--- src/rtl/shared_reg_arbiter_pkg.sv ---
// Shared definitions for the round-robin shared-register arbiter.
// Optional feature macro: SHARED_REG_PARITY_EN (adds q_par to the bus).
package shared_reg_pkg;

  localparam int unsigned NUM_REQ_DEF = 4;
  localparam int unsigned DATA_W_DEF  = 8;
  localparam int unsigned IDX_W_DEF   = 2;

  typedef enum logic [1:0] {
    ST_IDLE  = 2'd0,
    ST_GRANT = 2'd1,
    ST_ACK   = 2'd2
  } state_t;

endpackage

--- src/rtl/shared_reg_arbiter_if.sv ---
// Bus between producers (master) and the shared-register arbiter (slave).
// Optional feature macro: SHARED_REG_PARITY_EN (adds q_par).
interface shared_reg_arbiter_if
  import shared_reg_pkg::*;
#(
  parameter int unsigned NUM_REQ = NUM_REQ_DEF,
  parameter int unsigned DATA_W  = DATA_W_DEF,
  parameter int unsigned IDX_W   = IDX_W_DEF
) ();

  logic [NUM_REQ-1:0]        req;
  logic [NUM_REQ*DATA_W-1:0] wdata;
  logic                      clr;
  logic [NUM_REQ-1:0]        gnt;
  logic [NUM_REQ-1:0]        ack;
  logic [DATA_W-1:0]         q;
  logic                      q_valid;
  logic [IDX_W-1:0]          owner;
  logic                      busy;
`ifdef SHARED_REG_PARITY_EN
  logic                      q_par;
`endif

  modport master (
    output req, wdata, clr,
    input  gnt, ack, q, q_valid, owner, busy
`ifdef SHARED_REG_PARITY_EN
    , input q_par
`endif
  );

  modport slave (
    input  req, wdata, clr,
    output gnt, ack, q, q_valid, owner, busy
`ifdef SHARED_REG_PARITY_EN
    , output q_par
`endif
  );

endinterface

--- src/rtl/shared_reg_arbiter_rr_pick.sv ---
// Combinational round-robin selector: first asserted request after i_last, wrapping.
module rr_pick
  import shared_reg_pkg::*;
#(
  parameter int unsigned NUM_REQ = NUM_REQ_DEF,
  parameter int unsigned IDX_W   = IDX_W_DEF
) (
  input  logic [NUM_REQ-1:0] i_req,
  input  logic [IDX_W-1:0]   i_last,
  output logic [IDX_W-1:0]   o_sel,
  output logic               o_any
);

  // Scan from last+1 upward; the first hit wins.
  always_comb begin
    int unsigned idx;
    idx   = 0;
    o_sel = '0;
    o_any = 1'b0;
    for (int unsigned k = 1; k <= NUM_REQ; k++) begin
      idx = (32'(i_last) + k) % NUM_REQ;
      if (!o_any && i_req[IDX_W'(idx)]) begin
        o_any = 1'b1;
        o_sel = IDX_W'(idx);
      end
    end
  end

endmodule

--- src/rtl/shared_reg_arbiter.sv ---
// Round-robin arbiter sequencing grant/write/ack into one shared register.
// Optional feature macro: SHARED_REG_PARITY_EN (registered even parity of q on q_par).
module shared_reg_arbiter
  import shared_reg_pkg::*;
#(
  parameter int unsigned NUM_REQ = NUM_REQ_DEF,
  parameter int unsigned DATA_W  = DATA_W_DEF,
  parameter int unsigned IDX_W   = IDX_W_DEF
) (
  input  logic               clk,
  input  logic               rst,
  shared_reg_arbiter_if.slave bus
);

  state_t               r_state;
  logic [IDX_W-1:0]     r_sel;
  logic [IDX_W-1:0]     r_last;
  logic [NUM_REQ-1:0]   r_gnt;
  logic [NUM_REQ-1:0]   r_ack;
  logic [DATA_W-1:0]    r_q;
  logic                 r_q_valid;
  logic [IDX_W-1:0]     r_owner;
  logic                 r_busy;
`ifdef SHARED_REG_PARITY_EN
  logic                 r_q_par;
`endif

  logic [IDX_W-1:0]     w_sel;
  logic                 w_any;
  logic [NUM_REQ-1:0]   w_sel_oh;
  logic [NUM_REQ-1:0]   w_cur_oh;
  logic                 w_req_cur;
  logic [DATA_W-1:0]    w_lane;

  rr_pick #(
    .NUM_REQ (NUM_REQ),
    .IDX_W   (IDX_W)
  ) u_pick (
    .i_req  (bus.req),
    .i_last (r_last),
    .o_sel  (w_sel),
    .o_any  (w_any)
  );

  // Decode of the candidate and the held selection.
  always_comb begin
    w_sel_oh  = NUM_REQ'(1) << w_sel;
    w_cur_oh  = NUM_REQ'(1) << r_sel;
    w_req_cur = bus.req[r_sel];
    w_lane    = bus.wdata[32'(r_sel)*DATA_W +: DATA_W];
  end

  // Arbitration FSM plus shared storage; a write in GRANT overrides a same-cycle clr.
  always_ff @(posedge clk or posedge rst) begin
    if (rst) begin
      r_state   <= ST_IDLE;
      r_sel     <= '0;
      r_last    <= IDX_W'(NUM_REQ - 1);
      r_gnt     <= '0;
      r_ack     <= '0;
      r_q       <= '0;
      r_q_valid <= 1'b0;
      r_owner   <= '0;
      r_busy    <= 1'b0;
`ifdef SHARED_REG_PARITY_EN
      r_q_par   <= 1'b0;
`endif
    end else begin
      if (bus.clr) begin
        r_q       <= '0;
        r_q_valid <= 1'b0;
`ifdef SHARED_REG_PARITY_EN
        r_q_par   <= 1'b0;
`endif
      end
      case (r_state)
        ST_IDLE: begin
          if (w_any) begin
            r_sel   <= w_sel;
            r_gnt   <= w_sel_oh;
            r_busy  <= 1'b1;
            r_state <= ST_GRANT;
          end
        end
        ST_GRANT: begin
          r_gnt <= '0;
          if (w_req_cur) begin
            r_q       <= w_lane;
            r_q_valid <= 1'b1;
`ifdef SHARED_REG_PARITY_EN
            r_q_par   <= ^w_lane;
`endif
            r_owner   <= r_sel;
            r_last    <= r_sel;
            r_ack     <= w_cur_oh;
            r_state   <= ST_ACK;
          end else begin
            r_busy  <= 1'b0;
            r_state <= ST_IDLE;
          end
        end
        ST_ACK: begin
          r_ack   <= '0;
          r_busy  <= 1'b0;
          r_state <= ST_IDLE;
        end
        default: begin
          r_gnt   <= '0;
          r_ack   <= '0;
          r_busy  <= 1'b0;
          r_state <= ST_IDLE;
        end
      endcase
    end
  end

  assign bus.gnt     = r_gnt;
  assign bus.ack     = r_ack;
  assign bus.q       = r_q;
  assign bus.q_valid = r_q_valid;
  assign bus.owner   = r_owner;
  assign bus.busy    = r_busy;
`ifdef SHARED_REG_PARITY_EN
  assign bus.q_par   = r_q_par;
`endif

endmodule

--- src/flat_wrapper.sv ---
// flat-port wrapper written by rule: the top's interface ports become plain ports
module shared_reg_arbiter_flat import shared_reg_pkg::*;
#(
  parameter int unsigned NUM_REQ = NUM_REQ_DEF,
  parameter int unsigned DATA_W  = DATA_W_DEF,
  parameter int unsigned IDX_W   = IDX_W_DEF
)
  (clk, rst, bus_req, bus_wdata, bus_clr, bus_gnt, bus_ack, bus_q, bus_q_valid, bus_owner, bus_busy);
  shared_reg_arbiter_if #(.NUM_REQ(NUM_REQ), .DATA_W(DATA_W), .IDX_W(IDX_W)) bus_i ();
  input  logic clk;
  input  logic rst;
  input wire logic [$bits(bus_i.req)-1:0] bus_req;
  input wire logic [$bits(bus_i.wdata)-1:0] bus_wdata;
  input wire logic [$bits(bus_i.clr)-1:0] bus_clr;
  output wire logic [$bits(bus_i.gnt)-1:0] bus_gnt;
  output wire logic [$bits(bus_i.ack)-1:0] bus_ack;
  output wire logic [$bits(bus_i.q)-1:0] bus_q;
  output wire logic [$bits(bus_i.q_valid)-1:0] bus_q_valid;
  output wire logic [$bits(bus_i.owner)-1:0] bus_owner;
  output wire logic [$bits(bus_i.busy)-1:0] bus_busy;
  assign bus_i.req = bus_req;
  assign bus_i.wdata = bus_wdata;
  assign bus_i.clr = bus_clr;
  assign bus_gnt = bus_i.gnt;
  assign bus_ack = bus_i.ack;
  assign bus_q = bus_i.q;
  assign bus_q_valid = bus_i.q_valid;
  assign bus_owner = bus_i.owner;
  assign bus_busy = bus_i.busy;
  shared_reg_arbiter #(.NUM_REQ(NUM_REQ), .DATA_W(DATA_W), .IDX_W(IDX_W)) u_core (.clk(clk), .rst(rst), .bus(bus_i));
endmodule
--- config.mk ---
export PLATFORM = ihp-sg13g2
export DESIGN_NAME = shared_reg_arbiter_flat
export DESIGN_NICKNAME = d
export VERILOG_FILES = /design/src/rtl/shared_reg_arbiter_pkg.sv /design/src/rtl/shared_reg_arbiter_if.sv /design/src/rtl/shared_reg_arbiter_rr_pick.sv /design/src/rtl/shared_reg_arbiter.sv /design/src/flat_wrapper.sv
export SDC_FILE = /design/constraint.sdc
export NUM_CORES = 1
export LEC_CHECK = 0
export BUFFER_PORTS_ARGS = -buffer_cell sg13g2_buf_2
export CAP_MARGIN = 20
export CORE_ASPECT_RATIO = 1.2
export CORE_MARGIN = 20
export CORE_UTILIZATION = 45
export DETAILED_ROUTE_END_ITERATION = 7
export PLACE_DENSITY = 0.86
export SYNTH_ARGS = -nofsm -noshare
export SYNTH_HDL_FRONTEND = slang
export SYNTH_SLANG_ARGS = --single-unit
--- constraint.sdc ---
create_clock -name clk -period 1.5 [get_ports clk]
set_clock_uncertainty 0.15 [all_clocks]
set_input_delay 0.075 -clock clk [delete_from_list [all_inputs] [get_ports clk]]
set_output_delay 0.075 -clock clk [all_outputs]
set_load 0.01 [all_outputs]
==> parameters.txt, run 1 <==
Parameter                              Value

Clock network
  Number of H-tree branching levels ... 2
  Worst-skew pair later-pin latency ... 0.19 ns
  CTS tree ... done
  Clock-pin slew of the registers on the worst-case setup and hold paths ... 0.05 ns
  Number of buffers inserted to repair setup after CTS ... 0
  Buffer cell driving the clock tree root ... buf_4
  Count of clock tree sinks ... 26
  Number of buffers created by CTS ... 5
  Maximum number of buffers from clock root to sink ... 2

Routing
  Metal4 Wirelength ... 35 um
  DRT iter0 DRCs ... 63
  Final ANT Viol Nets ... 0
  Metal3 Wirelength ... 2425 um
  Drt first pass iters ... 5
  Routed length per placed instance ... 29.21 um
  Post-route DRC ... 0
  Detailed Route WL ... 5637 um
  Via density per instance ... 5.984
  Wire length the detailed router placed on Metal2 ... 3176 um
  Overall via count from detail_route ... 1,155

Floorplan
  Placeable Area ... 0.005117 mm2
  Starting density of the core ... 49.22%
  Boundary pin count ... 59
  Die extent in x ... 108.3 um
  Number of tap cells added at floorplan ... 0
  Number of rows created at floorplan ... 20
  Total die area ... 0.01321 mm2
  Y dimension of the die ... 122.0 um

Run status
  Result of the run ... finished clean

Hold path
  Min-delay worst type ... input port to flop

Logic synthesis
  Syn Std Cell Area ... 0.002518 mm2
  Sequential area share after synthesis ... 50.58%
  Post-synthesis cell count ... 121
  Area share of the largest cell type after synthesis ... 50.58%
  Number of distinct standard cells referenced by the synthesized netlist ... 22
  Post-synthesis area per instance ... 20.81 um2
  Flop and latch count out of synthesis ... 26
  Synth warnings ... 1
  Cell type contributing the most total cell area after synthesis ... dfrbpq_1
  Syn Nets ... 160
  Ranking of synthesized cells by area ... dfrbpq_1 51%, mux4_1 14%, mux2_1 6.5%

Power
  Overall power of the completed layout ... 2708 uW
  Peak supply drop ... 5970 uV
  Pwr Density ... 867.2 mW/mm2
  Static leakage power ... 0.1469 uW

Timing
  FMAX ... 0.7251 GHz
  Pins over their fanout limit ... 0
  Worst Max-Slew Pin Slew ... 0.3233 ns
  Setup-violating endpoint count in the final report ... 0
  Hold slack ... 0.07571 ns
  Unrepaired setup endpoints after global routing ... false
  Final hold vios ... 0
  Final min period ... 1.379 ns
  Max-slew violation total from the final report ... 0
  Max_slew headroom ... 87.11%
  Final period utilization ... 91.95%
  Total Negative Setup Slacks ... 0 ns

Place
  Placed Instance Area ... 0.002972 mm2
  PortBufs ... 58
  Post-detailed-placement half-perimeter wirelength ... 4672 um
  Gp weighted congestion ... 0.6167

Cells and area
  Area grow syn2layout ... 23.99%
  Number of filler cells placed in the layout ... 251
  Nets@finish ... 232
  Commonest non-fill, non-tap cell in the layout ... buf_2
  Layout Cell Area excl Fill ... 0.003123 mm2
  Diode count ... 0
  Commonest non-fill, non-tap cells in the layout ... 59 x buf_2, 26 x dfrbpq_1, 13 x nand2_1, 12 x o21ai_1, 10 x nor2b_1
  Fraction of layout instances using a drive strength above 1 ... 33.68%

Global routing
  First-pass GRT wire length ... 8445 um
  Largest net degree at the start of global routing ... 9
  Via count of the first global-routing pass ... 1,170
  Global-route usage over all layers ... 5.908%
  Number of antenna violations at the first check in global routing ... 0
  Grt ovf ... 0

Setup path
  Data required time at the worst endpoint ... 1.43 ns
  Slowest cell on the critical path ... dlygate4sd3_1
  Type of the worst setup path ... input port to flop
  Worst path bufs/invs ... 3
  Cell family with most CP delay ... buffers and inverters
  Worst Path Arrival ... 1.31 ns
  Sequence of cells on the critical path ... dlygate4sd3_1 > buf_2 > mux4_1 > nand2_2 > or2_1 > buf_2 > mux2_1
  Type of element launching the critical path ... input port
  Crit Path Max Fanout ... 8
  Most used cell along the critical path ... buf_2
  Endpoint kind of the worst setup timing path ... flop
  Crit path largest cell delay ... 0.36 ns

Run
  Max Cap Viol ... 0
[stage by stage]
| stage | utilization (%) | cells | setup slack, ns |
|---|---|---|---|
| floorplan | - | 121 | 0.2922 |
| global placement | 58.09 | 182 | 0.2233 |
| detailed placement | 58.09 | 182 | 0.1721 |
| CTS | 60.99 | 193 | 0.05989 |
| global route | 61.03 | 193 | 0.06522 |
| finish | 61.03 | 193 | 0.1208 |
[Yosys cell counts]
master and instances:
dfrbpq_1 26, nand2_1 13, o21ai_1 12, nor2b_1 10, mux2_1 9, mux4_1 9, a21oi_1 7, inv_1 7
nor2_1 6, nand2b_1 4, buf_1 3, nand4_1 3, buf_16 2, nor3_1 2, a22oi_1 1, and3_1 1
buf_2 1, buf_8 1, nand2_2 1, nand3b_1 1, nor4_1 1, or2_1 1
[per-layer routing]
layer / up-vias / GRT usage, % / part of all wire (%)
Metal5: - / 0 / 0
Metal4: 0 / 0 / 0.62
Metal3: 18 / 8.939 / 43
Metal2: 536 / 15.82 / 56
Metal1: 601 / - / -
[state kept, by name, indices dropped and copies added (netlist names)]
name / flops
u_core.bus.gnt: 4
u_core.r_last: 2
u_core.bus.busy: 1
u_core.bus.owner: 2
u_core.r_sel: 2
u_core.bus.q_valid: 1
u_core.r_state: 2
u_core.bus.q: 8
u_core.bus.ack: 4
[area by class of cell]
cell class,count,area (um2),share of cell area (%)
flip-flops and latches,26,1274,40.79
multi-input cells,81,1061,33.99
repair buffers,72,665.9,21.32
clock buffers,5,72.58,2.324
inverters,7,38.10,1.220
clock inverters,2,10.89,0.3486
[cell families after synthesis]
group,after synthesis,synth area share [%]
flops,26,50.58
compound gates,20,7.275
mux,18,20.10
buf+inv,14,7.277
simple gates,43,14.77
[worst register-to-register path, stage delays in order (launching register included)]
cell	delay [ns]
dfrbpq_1	0.21
buf_1	0.28
buf_1	0.24
mux4_1	0.19
mux2_1	0.12
[repair_timing]
item                                    in CTS  in global routing
gates resized for setup                      0                  1
hold buffers                                 4                  0
endpoints found under the hold margin        6                  0
endpoints found under the setup margin       0                  3
[where the power goes]
part	switching, uW	total, uW	internal (uW)
registers	129	1440	1310
clock network	140	267	127
logic	442	998	556
total	712	2710	2000
[final timing paths]
kind,startpoint,to,depth (start not counted),slack [ns]
max,bus_req[3],u_core.bus.q[2],7,0.12
min,bus_wdata[9],u_core.bus.q[1],3,0.08
max reg2reg,u_core.r_sel[0],u_core.bus.q[3],4,0.20
min reg2reg,u_core.bus.owner[1],u_core.bus.owner[1],2,0.14
max in group asynchronous,rst,u_core.bus.q[3],3,0.81
min in group asynchronous,rst,u_core.bus.owner[0],2,0.09
Note: power is estimated with default switching activity, not from simulation.
==> run 2: changes to the inputs <==
--- a/config.mk
+++ b/config.mk
@@ -9,9 +9,9 @@
 export CAP_MARGIN = 20
 export CORE_ASPECT_RATIO = 1.2
 export CORE_MARGIN = 20
-export CORE_UTILIZATION = 45
+export CORE_UTILIZATION = 50
 export DETAILED_ROUTE_END_ITERATION = 7
-export PLACE_DENSITY = 0.86
+export PLACE_DENSITY = 0.93
 export SYNTH_ARGS = -nofsm -noshare
 export SYNTH_HDL_FRONTEND = slang
 export SYNTH_SLANG_ARGS = --single-unit
==> constraint.sdc (replaced) <==
create_clock -name clk -period 1.45 [get_ports clk]
set_clock_uncertainty 0.15 [all_clocks]
set_input_delay 0.0725 -clock clk [delete_from_list [all_inputs] [get_ports clk]]
set_output_delay 0.0725 -clock clk [all_outputs]
set_load 0.01 [all_outputs]
==> parameters.txt, run 2 (synthesis results as in run 1) <==
Parameter                              Value

Floorplan
  Die extent in x ... 104.8 um
  Placeable Area ... 0.004619 mm2
  Total die area ... 0.01234 mm2
  Number of rows created at floorplan ... 19
  Number of tap cells added at floorplan ... 0
  Starting density of the core ... 54.52%
  Y dimension of the die ... 117.7 um
  Boundary pin count ... 59

Cells and area
  Diode count ... 0
  Final cell utilization of the core ... 67.91%
  Area grow syn2layout ... 24.57%
  Nets@finish ... 233
  Commonest non-fill, non-tap cells in the layout ... 59 x buf_2, 26 x dfrbpq_1, 13 x nand2_1, 12 x o21ai_1, 10 x nor2b_1
  Largest register FFs ... 8
  Number of filler cells placed in the layout ... 210
  Commonest non-fill, non-tap cell in the layout ... buf_2
  Layout Cell Area excl Fill ... 0.003137 mm2
  Fraction of layout instances using a drive strength above 1 ... 34.02%

Power
  Clock group share of total power ... 10.0%
  Sw Share ... 27.27%
  Peak supply drop ... 4672 uV
  Switching pwr ... 779.3 uW
  Proportion of power drawn by flip-flops and latches ... 52.5%
  Design internal power ... 2078 uW
  Pwr Density ... 910.8 mW/mm2
  Static leakage power ... 0.1152 uW
  Combinational share of power ... 37.5%

Routing
  Post-route DRC ... 0
  Final ANT Viol Nets ... 0
  Routed length per placed instance ... 32.21 um
  Overall via count from detail_route ... 1,263
  Detailed Route WL ... 6248 um
  DRT iter0 DRCs ... 65
  Via density per instance ... 6.510
  Drt first pass iters ... 4

Clock network
  Buffer cell driving the clock tree root ... buf_4
  Count of clock tree sinks ... 26
  Worst-skew pair later-pin latency ... 0.20 ns
  CTS tree ... done
  Number of buffers inserted to repair setup after CTS ... 0
  Maximum number of buffers from clock root to sink ... 2
  Clock-pin slew of the registers on the worst-case setup and hold paths ... 0.05 ns
  Number of H-tree branching levels ... 2
  Number of buffers created by CTS ... 5

Place
  PortBufs ... 58
  Placed Instance Area ... 0.002981 mm2
  Post-detailed-placement half-perimeter wirelength ... 5004 um
  Gp weighted congestion ... 0.5872

Hold path
  Min-delay worst type ... input port to async pin

Global routing
  Grt ovf ... 0
  Via count of the first global-routing pass ... 1,194
  First-pass GRT wire length ... 9172 um
  Largest net degree at the start of global routing ... 9
  Number of antenna violations at the first check in global routing ... 0
  Global-route usage over all layers ... 7.040%

Timing
  FMAX ... 0.7093 GHz
  Pins over their fanout limit ... 0
  Max-slew violation total from the final report ... 0
  Worst Max-Slew Pin Slew ... 0.2675 ns
  Setup-violating endpoint count in the final report ... 0
  Unrepaired setup endpoints after global routing ... false
  Max_slew headroom ... 89.33%
  Total Negative Setup Slacks ... 0 ns
  Final hold vios ... 0
  Final period utilization ... 97.23%
  Final min period ... 1.410 ns

Setup path
  Worst Path Arrival ... 1.34 ns
  Cell depth of the worst flop-to-flop path ... 5
  Worst path bufs/invs ... 3
  Cell family with most CP delay ... buffers and inverters
  R2r endpoint ... u_core.bus.q[2]
  Type of element launching the critical path ... input port
  Data required time at the worst endpoint ... 1.38 ns
  Crit Path Max Fanout ... 7
  Crit path largest cell delay ... 0.36 ns
  Slowest cell on the critical path ... dlygate4sd3_1
  Sequence of cells on the critical path ... dlygate4sd3_1 > buf_2 > mux4_1 > nand2_2 > or2_1 > buf_4 > mux2_1
  Crit Reg-Reg Startpoint ... u_core.r_sel[0]
  Endpoint kind of the worst setup timing path ... flop
  Type of the worst setup path ... input port to flop
  Register-to-register path setup slack ... 0.13 ns

Run
  Max Cap Viol ... 0

Run status
  Result of the run ... finished clean
run 2: final cells by class:
class | instances | area (um2) | share of cell area [%]
timing repair buffer | 73 | 680.4 | 21.69
inverter | 7 | 38.10 | 1.215
clock inverter | 2 | 10.89 | 0.3470
multi-input combinational | 81 | 1061 | 33.83
sequential | 26 | 1274 | 40.60
clock buffer | 5 | 72.58 | 2.313
run 2: stage by stage:
| step | instances | power [uW] | worst slack (ns) | hold slack (ns) |
|---|---|---|---|---|
| after detailed placement | 183 | 2549 | 0.1537 | 0.1052 |
| after floorplan | 121 | 2322 | 0.2422 | 0.04712 |
| final | 194 | 2857 | 0.04023 | 0.05410 |
| after CTS | 194 | 2854 | 0.05375 | 0.05625 |
| after global placement | 183 | 2485 | 0.2140 | 0.1041 |
| after global routing | 194 | 2981 | 0.01464 | 0.06154 |
run 2: worst max-delay path by stage:
stage | start | end | slack [ns] | depth (start not counted)
finish | bus_req[3] | u_core.bus.q[2] | 0.04 | 7
global route | bus_req[3] | u_core.bus.q[2] | 0.01 | 7
CTS | bus_req[3] | u_core.bus.q[2] | 0.05 | 7
detailed placement | u_core.r_sel[0] | u_core.bus.q[2] | 0.15 | 5
global placement | u_core.r_sel[0] | u_core.bus.q[2] | 0.21 | 5
floorplan | u_core.r_sel[0] | u_core.r_last[1] | 0.24 | 8
run 2: timing repair:
action | 4_1_cts | 5_1_grt
resized for setup | 0 | 2
hold buffers | 4 | 0
endpoints found under the hold margin | 7 | 0
endpoints found under the setup margin | 0 | 1
run 2: power groups by stage:
stage,registers (uW),logic (uW),clock network [uW]
after global routing,1520,1150,314
after CTS,1500,1070,291
final,1500,1070,285
after floorplan,1500,818,0
after global placement,1490,997,0
after detailed placement,1500,1050,0
run 2: worst register-to-register path: cells and delay by family (launching register included):
kind	cells	stage delay [ns]
buffers and inverters	1	0.16
flip-flops	1	0.22
multiplexers	2	0.43
AND/OR/NAND/NOR	2	0.24
run 2: routing by layer:
layer / vias to the layer above / part of all wire, % / routed length (um) / track usage, %
Metal1: 605 / - / - / -
Metal2: 595 / 56 / 3521 / 20.67
Metal3: 63 / 39 / 2417 / 8.905
Metal4: 0 / 4.9 / 309 / 0.1179
Metal5: - / 0 / 0 / 0
